===== src/rtl/imem_fetch_unit_pkg.sv =====
// Shared types and constants for the instruction-memory fetch unit.
package imem_pkg;

    typedef logic [31:0] instr_t;

    // Word returned in place of real data for a faulting fetch.
    localparam instr_t NOP_INSTR = 32'h0000_0000;

    typedef enum logic {
        LOAD = 1'b0,
        RUN  = 1'b1
    } imem_state_t;

endpackage


===== src/rtl/imem_byte_ram.sv =====
// Byte-wide storage with one byte write port and a registered 4-byte read
// port returning lanes a..a+3 packed little-endian. Lanes past the end of
// storage read as zero, so out-of-range fetches never index outside the array.
module imem_byte_ram
    import imem_pkg::*;
#(
    parameter int ADDR_W = 8,
    parameter int DEPTH  = 256
) (
    input  logic              clk,
    input  logic              reset,
    input  logic              we,
    input  logic [ADDR_W-1:0] waddr,
    input  logic [7:0]        wdata,
    input  logic              re,
    input  logic [ADDR_W-1:0] raddr,
    output instr_t            rdata
);

    localparam int IDX_W = (DEPTH > 1) ? $clog2(DEPTH) : 1;
    localparam logic [ADDR_W:0] LIM = (ADDR_W+1)'(DEPTH);

    logic [7:0]       mem [DEPTH];
    logic [3:0][7:0]  lane;
    logic [ADDR_W:0]  wext;

    assign wext = {1'b0, waddr};

    // Byte write; addresses beyond storage are dropped.
    always_ff @(posedge clk) begin
        if (we && (wext < LIM))
            mem[waddr[IDX_W-1:0]] <= wdata;
    end

    for (genvar i = 0; i < 4; i++) begin : g_lane
        logic [ADDR_W:0] la;
        assign la      = {1'b0, raddr} + (ADDR_W+1)'(i);
        assign lane[i] = (la < LIM) ? mem[la[IDX_W-1:0]] : 8'h00;
    end

    // Read register only advances on an accepted fetch, so it holds under back-pressure.
    always_ff @(posedge clk or posedge reset) begin
        if (reset)
            rdata <= '0;
        else if (re)
            rdata <= lane;
    end

endmodule


===== src/rtl/imem_fetch_unit.sv =====
// Instruction memory with a byte loader and a valid/ready word-fetch port.
// LOAD fills storage; RUN serves fetches through a one-entry response
// register that passes through at full rate when the consumer is ready.
module imem_fetch_unit
    import imem_pkg::*;
#(
    parameter int ADDR_W = 8,
    parameter int DEPTH  = 256
) (
    input  logic              clk,
    input  logic              reset,
    input  logic              ld_en,
    input  logic [ADDR_W-1:0] ld_addr,
    input  logic [7:0]        ld_data,
    input  logic              ld_done,
    output logic              running,
    input  logic              req_valid,
    output logic              req_ready,
    input  logic [ADDR_W-1:0] req_addr,
    output logic              rsp_valid,
    input  logic              rsp_ready,
    output logic [31:0]       rsp_instr,
    output logic              rsp_fault
);

    localparam logic [ADDR_W:0] LIM = (ADDR_W+1)'(DEPTH);

    imem_state_t     state, state_next;
    logic            accept;
    logic            fault_c;
    logic [ADDR_W:0] end_addr;
    instr_t          rd_word;

    // State register.
    always_ff @(posedge clk or posedge reset) begin
        if (reset)
            state <= LOAD;
        else
            state <= state_next;
    end

    // Next state: LOAD leaves on ld_done; RUN is only left through reset.
    always_comb begin
        state_next = state;
        if (state == LOAD && ld_done)
            state_next = RUN;
    end

    assign running   = (state == RUN);
    assign req_ready = running && (!rsp_valid || rsp_ready);
    assign accept    = req_valid && req_ready;

    // Last byte address computed one bit wider so it cannot wrap.
    assign end_addr = {1'b0, req_addr} + (ADDR_W+1)'(3);
    assign fault_c  = (req_addr[1:0] != 2'b00) || (end_addr >= LIM);

    imem_byte_ram #(
        .ADDR_W (ADDR_W),
        .DEPTH  (DEPTH)
    ) u_ram (
        .clk   (clk),
        .reset (reset),
        .we    (ld_en && (state == LOAD)),
        .waddr (ld_addr),
        .wdata (ld_data),
        .re    (accept),
        .raddr (req_addr),
        .rdata (rd_word)
    );

    // Response register: load on accept, drain when consumed, otherwise hold.
    always_ff @(posedge clk or posedge reset) begin
        if (reset) begin
            rsp_valid <= 1'b0;
            rsp_fault <= 1'b0;
        end else if (accept) begin
            rsp_valid <= 1'b1;
            rsp_fault <= fault_c;
        end else if (rsp_ready) begin
            rsp_valid <= 1'b0;
        end
    end

    assign rsp_instr = rsp_fault ? NOP_INSTR : rd_word;

endmodule


===== config.mk =====
export PLATFORM = asap7
export DESIGN_NAME = imem_fetch_unit
export DESIGN_NICKNAME = d
export VERILOG_FILES = /design/src/rtl/imem_fetch_unit_pkg.sv /design/src/rtl/imem_byte_ram.sv /design/src/rtl/imem_fetch_unit.sv
export SDC_FILE = /design/constraint.sdc
export NUM_CORES = 2
export LEC_CHECK = 0
export ABC_CLOCK_PERIOD_IN_PS = 518
export BUFFER_PORTS_ARGS = -buffer_cell BUFx2_ASAP7_75t_R
export CAP_MARGIN = 20
export CORE_MARGIN = 2.5
export CORE_UTILIZATION = 60
export CORNER = TC
export DETAILED_ROUTE_END_ITERATION = 10
export PLACE_DENSITY = 0.84
export SYNTH_ARGS = -nofsm -noshare
export SYNTH_HDL_FRONTEND = slang
export SYNTH_HIERARCHICAL = 1
export SYNTH_MINIMUM_KEEP_SIZE = 0
export SYNTH_SLANG_ARGS = --single-unit

===== constraint.sdc =====
# times in ps, capacitances in fF
create_clock -name clk -period 518 [get_ports clk]
set_input_delay 103.6 -clock clk [delete_from_list [all_inputs] [get_ports clk]]
set_output_delay 103.6 -clock clk [all_outputs]
set_load 1 [all_outputs]

After elaboration in Yosys (flattened, before gate mapping). Memory sizes are Yosys's and may differ from the RTL's. A register that Yosys moved wholly into a read port is not among the register bits. Cells that the tools add are included.

Memories kept: 1. Input port bits: 30. Output and inout bits: 36. Register bits after elaboration: 35. Logic and storage cells: 34. Memory bits (writable): 2048.

Memory list: u_ram.mem (depth 256, bits a word 8, rd ports 4, clocked after memory_dff 1, wr ports 1, line imem_byte_ram.sv:23) `logic [7:0] mem [DEPTH];`.

Add/sub/neg operators: 3. Multiplexer cells: 9. Reductions and logical operators: 10. Order comparisons: 6. Bitwise operators: 1.

Operator list (number): two-way mux 32 bit (1); two-way mux 8 bit (4); < comparator 9 bit, second input constant (3); adder 8 x 2 -> 9 bit, second input constant (2); < comparator 8 x 9 -> 1 bit, second input constant (2); adder 8 x 1 -> 9 bit, second input constant (1); >= comparator 9 bit, second input constant (1); logical AND 1 bit (5); two-way mux 1 bit (4); nonzero test 2 bit (2); logical OR 1 bit (2); zero test 1 bit (1); NOT 1 bit (1).

Depth between registers and ports, before layout.
Depth after elaboration: 5. Gate-level depth with buffers: 14. Depth with buffers taken out: 9.

Hierarchy. The synthesis kept the hierarchy.

Modules (own cells, without submodules): imem_byte_ram (cells each 19358, area each 2179.681 um^2, instances 1, sequential area each 609.327 um^2); imem_fetch_unit (cells each 53, area each 5.409 um^2, instances 1, sequential area each 1.137 um^2).

Least setup slack after synthesis. OpenSTA, ideal clock, no wires.

Path type: input-to-reg. Start point: input port req_addr[2]. End point: register u_ram.rdata[8]. Data arrival time: 453.6 ps. Setup slack: 55.7 ps. Buffers on the path: 4. Library setup time: 8.7 ps. Required time: 509.3 ps. Stages: 11. Cell sequence: BUFx3 AND3x1 BUFx3 AND3x1 XNOR2x2 BUFx2 AND2x2 BUFx2 OA211x2 OR5x1 AO32x1.

Cells in the longest elaborated chain, start to end: 3. Elaborated cells on any way between the ends: 4. Classes of those cells: add/sub: 1; order compare: 1; mux: 1; memory: 1.

RTL lines: start, declared (line imem_fetch_unit.sv:19) `input logic [ADDR_W-1:0] req_addr,`; adder 8 x 1 -> 9 bit * (line imem_byte_ram.sv:37) `assign la = {1'b0, raddr} + (ADDR_W+1)'(i);`; memory read (256 x 8 bit) or < comparator 9 bit (tied branches); two-way mux 8 bit * (line imem_byte_ram.sv:38) `assign lane[i] = (la < LIM) ? mem[la[IDX_W-1:0]] : 8'h00;`; end signal, assigned (line imem_byte_ram.sv:46) `rdata <= lane;`; end, declared (line imem_byte_ram.sv:17) `output instr_t rdata`.

Mark *: on every way between the ends. The rest lies on a longest branch, timed or not. A chain may end at the register's enable or synchronous reset.

Worst setup path in the final report.
Start point: register rsp_fault. End point: output port rsp_instr[15].

Cells in the longest elaborated chain, start to end: 1.

RTL lines: start, declared (line imem_fetch_unit.sv:23) `output logic rsp_fault`; start signal, assigned (line imem_fetch_unit.sv:78) `rsp_fault <= fault_c;`; two-way mux 32 bit (line imem_fetch_unit.sv:84) `assign rsp_instr = rsp_fault ? NOP_INSTR : rd_word;`; end, declared (line imem_fetch_unit.sv:22) `output logic [31:0] rsp_instr,`.

Every way passes these cells.

==> key figures <==
Run status
  – Outcome: completed

Placed design
  – Final GP Congestion: 0.7436
  – Port bufs: 65
  – Dpl cells: 19.61k
  – Placement Cell Area: 0.002225 mm²
  – Hpwl dp: 54.16 mm

Floorplanning
  – I/O pins: 66
  – Die height: 65.35 µm
  – Die W: 65.35 µm
  – Rows: 222
  – Die area: 0.004270 mm²
  – Core Area: 0.003612 mm²
  – Initial Utilization: 60.49%

Global routing
  – First-pass GRT wire length: 104.1 mm
  – Gr ovfl total: 0
  – Largest net degree at the start of global routing: 101
  – Vias in the first global route: 161.4k
  – Gr usage total: 20.08%

STA
  – Final setup viols: 0
  – Actual slew at the worst max-slew pin: 273.5 ps
  – Min cycle time layout: 494.3 ps
  – Rel. slew slack: 14.54%
  – Final hold violation count: 0
  – Highest clock rate: 2023 MHz
  – Hold Worst Slack: 22.82 ps
  – Clock Skew: 14.18 ps
  – RSZ-0062 raised after global routing: false
  – Final worst path period share: 95.43%
  – Pins Over Slew Limit: 0

Synth
  – Synth Register Bits: 2083
  – Mapped Cells: 19.41k
  – Sequential area share after synthesis: 27.94%
  – Synth cell types: 46
  – Yosys top cell area share: 27.33%
  – Ys flop type: DFFHQNx1
  – Synth warn: 49
  – Largest cells by area after synthesis: DFFHQNx1 27%, OA211x2 16%, AO21x1 12%, NOR2x1 8.2%, NAND2x1 6.8%
  – Post-synthesis area per instance: 0.1126 µm²
  – Fraction of registers with async set/reset: 1.680%
  – Post-Syn Area: 0.002185 mm²
  – Synth area leader: DFFHQNx1

Clock tree
  – Post-CTS setup buffers: 0
  – H-tree depth: 3
  – Later-pin clock latency in the skew report: 133 ps
  – Clock slew at reported path FFs: 17 ps
  – CTS sink cnt: 2083
  – CTS tree: built
  – Root Buffer: BUFx16f
  – CTS Buf Count: 121
  – CTS max path bufs: 4

Cells and area
  – Fillers: 18.07k
  – Final Core Density: 63.49%
  – Layout cell share with drive strength beyond 1: 32.57%
  – Area delta synth->final: 4.960%
  – Cell area after layout: 0.002293 mm²
  – Layout Nets: 19.11k
  – Final non-filler cell total: 19.84k
  – Antenna cell count: 0

Route
  – Post-detailed-route wirelength per cell: 3.832 µm
  – First-pass DRT Iterations: 8
  – Vias per inst: 9.910
  – Antenna Violating Nets Remaining: 0
  – Total number of vias: 196.6k
  – DRC violations left: 0
  – WL final: 76.03 mm
  – DR iter-0 viols: 8442

Setup path
  – Slowest library cell on the worst path: DFFASRHQNx1
  – Critical path class: reg2out
  – Worst path max stage delay: 144 ps
  – Reg-to-reg setup timing slack: 38 ps
  – CP delay by family, top: flip-flops
  – Critical path cell sequence: AND2x2 -> BUFx2
  – Arr. time, crit path: 391 ps
  – Critical Path RT: 414 ps
  – CP startpoint kind: register
  – Setup crit end kind: output pin
  – Crit-path max FO: 29
  – Buf/Inv on CP: 1

Pwr
  – Leak: 2159 nW
  – Maximum VDD drop: 4.196 mV
  – Pwr dens: 5250 mW/mm²

Job
  – Max Cap Viol: 0

Min path
  – Hold Path Class: in2reg
==> cells by family after synthesis <==
group / count (synthesis) / synth area share [%]
flops: 2083 / 27.94
compound gates: 7592 / 36.97
xor+xnor: 32 / 0.2349
other cells: 2 / 0.004003
buf+inv: 3521 / 9.957
simple gates: 6181 / 24.89
==> flip-flops by register name, summed over array words and instances, names as in the netlist <==
name	flops
rsp_fault	1
rsp_valid	1
running	1
u_ram/mem	2048
u_ram/rdata	32
==> synthesized netlist by cell type (13+ instances only) <==
cell type	number
BUFx6f	13
BUFx2	1902
NOR2x1	2039
OA21x2	596
OR4x1	79
AND3x1	461
AO22x1	38
XNOR2x2	32
OR3x1	1060
AOI21x1	441
INVx1	1467
OA33x2	19
OA211x2	2956
NAND2x1	1696
OR2x2	53
AO221x1	209
AND4x1	85
DFFASRHQNx1	35
AO211x2	22
AO32x1	63
AO222x2	34
OAI22x1	14
OAI21x1	39
AOI211x1	64
AO33x2	33
AND2x2	686
AO21x1	3025
DFFHQNx1	2048
BUFx3	123
==> through the flow <==
step / total power, mW / setup TNS (ps) / setup WS [ps]
2_1_floorplan: 6.830 / 0 / 55.71
3_3_place_gp: 7.527 / -1556 / -64.05
3_5_place_dp: 7.537 / -1320 / -58.27
4_1_cts: 11.88 / 0 / 4.226
5_1_grt: 12.11 / 0 / 6.131
6_report: 12.04 / 0 / 23.69
==> worst paths after layout <==
path	from	to	cells past startpoint
worst min-delay path	rsp_ready	rsp_valid	4
worst max-delay path	rsp_fault	rsp_instr[15]	2
worst min register to register	u_ram/mem[60][2]	u_ram/mem[60][2]	1
min in group asynchronous	reset	rsp_valid	6
max in group asynchronous	reset	u_ram/rdata[12]	5
worst max register to register	running	u_ram/mem[102][5]	7
==> per-layer routing <==
layer	global-route usage (%)	up-vias	routed length, µm
M4	13.06	3366	18340
M5	7.818	372	5144
M6	0.05166	30	384
M7	0.2495	-	125
M1	-	67560	-
M2	40.18	101600	18720
M3	37.80	23670	33310
==> power breakdown <==
group / switching [mW] / leakage (nW) / internal (mW)
logic: 1.49 / 1620 / 1.20
clock network: 1.88 / 103 / 2.66
registers: 0.0301 / 441 / 4.78
total: 3.40 / 2160 / 8.64
==> area by class of cell <==
| type | count | area (µm²) | area share (%) |
|---|---|---|---|
| Inverter | 1471 | 64.76 | 2.824 |
| Clock buffer | 164 | 60.36 | 2.632 |
| Sequential cell | 2083 | 610.5 | 26.62 |
| Clock inverter | 53 | 6.940 | 0.3026 |
| Tap cell | 668 | 19.48 | 0.8493 |
| Tie cell | 35 | 1.531 | 0.06675 |
| Multi-Input combinational cell | 13810 | 1357 | 59.17 |
| Timing Repair Buffer | 1561 | 173.0 | 7.542 |
==> repair_timing <==
action / CTS / global route
hold endpoints to repair: 53 / 0
gates resized for setup: 0 / 0
hold buffers: 12 / 0
==> tightest hold or removal path, delay by kind of cell <==
kind	cells	cell delay, ps
AO/OA/AOI/OAI	1	20
buffers and inverters	2	33
AND/OR/NAND/NOR	1	14
==> cell usage in the layout, fill, tap and decap left out, drive strengths merged, types with 38 or more instances in the layout <==
cell type / n
OR4: 79
DFFHQN: 2048
OR2: 54
AO22: 38
INV: 1515
AOI21: 441
AO21: 3025
AND4: 85
BUF: 1725
NAND2: 1696
OA21: 596
AO32: 63
OR3: 1060
NOR2: 2039
OA211: 2956
AND3: 461
OAI21: 39
AND2: 686
AOI211: 64
AO221: 209
Note: power is estimated with default switching activity, not from simulation.
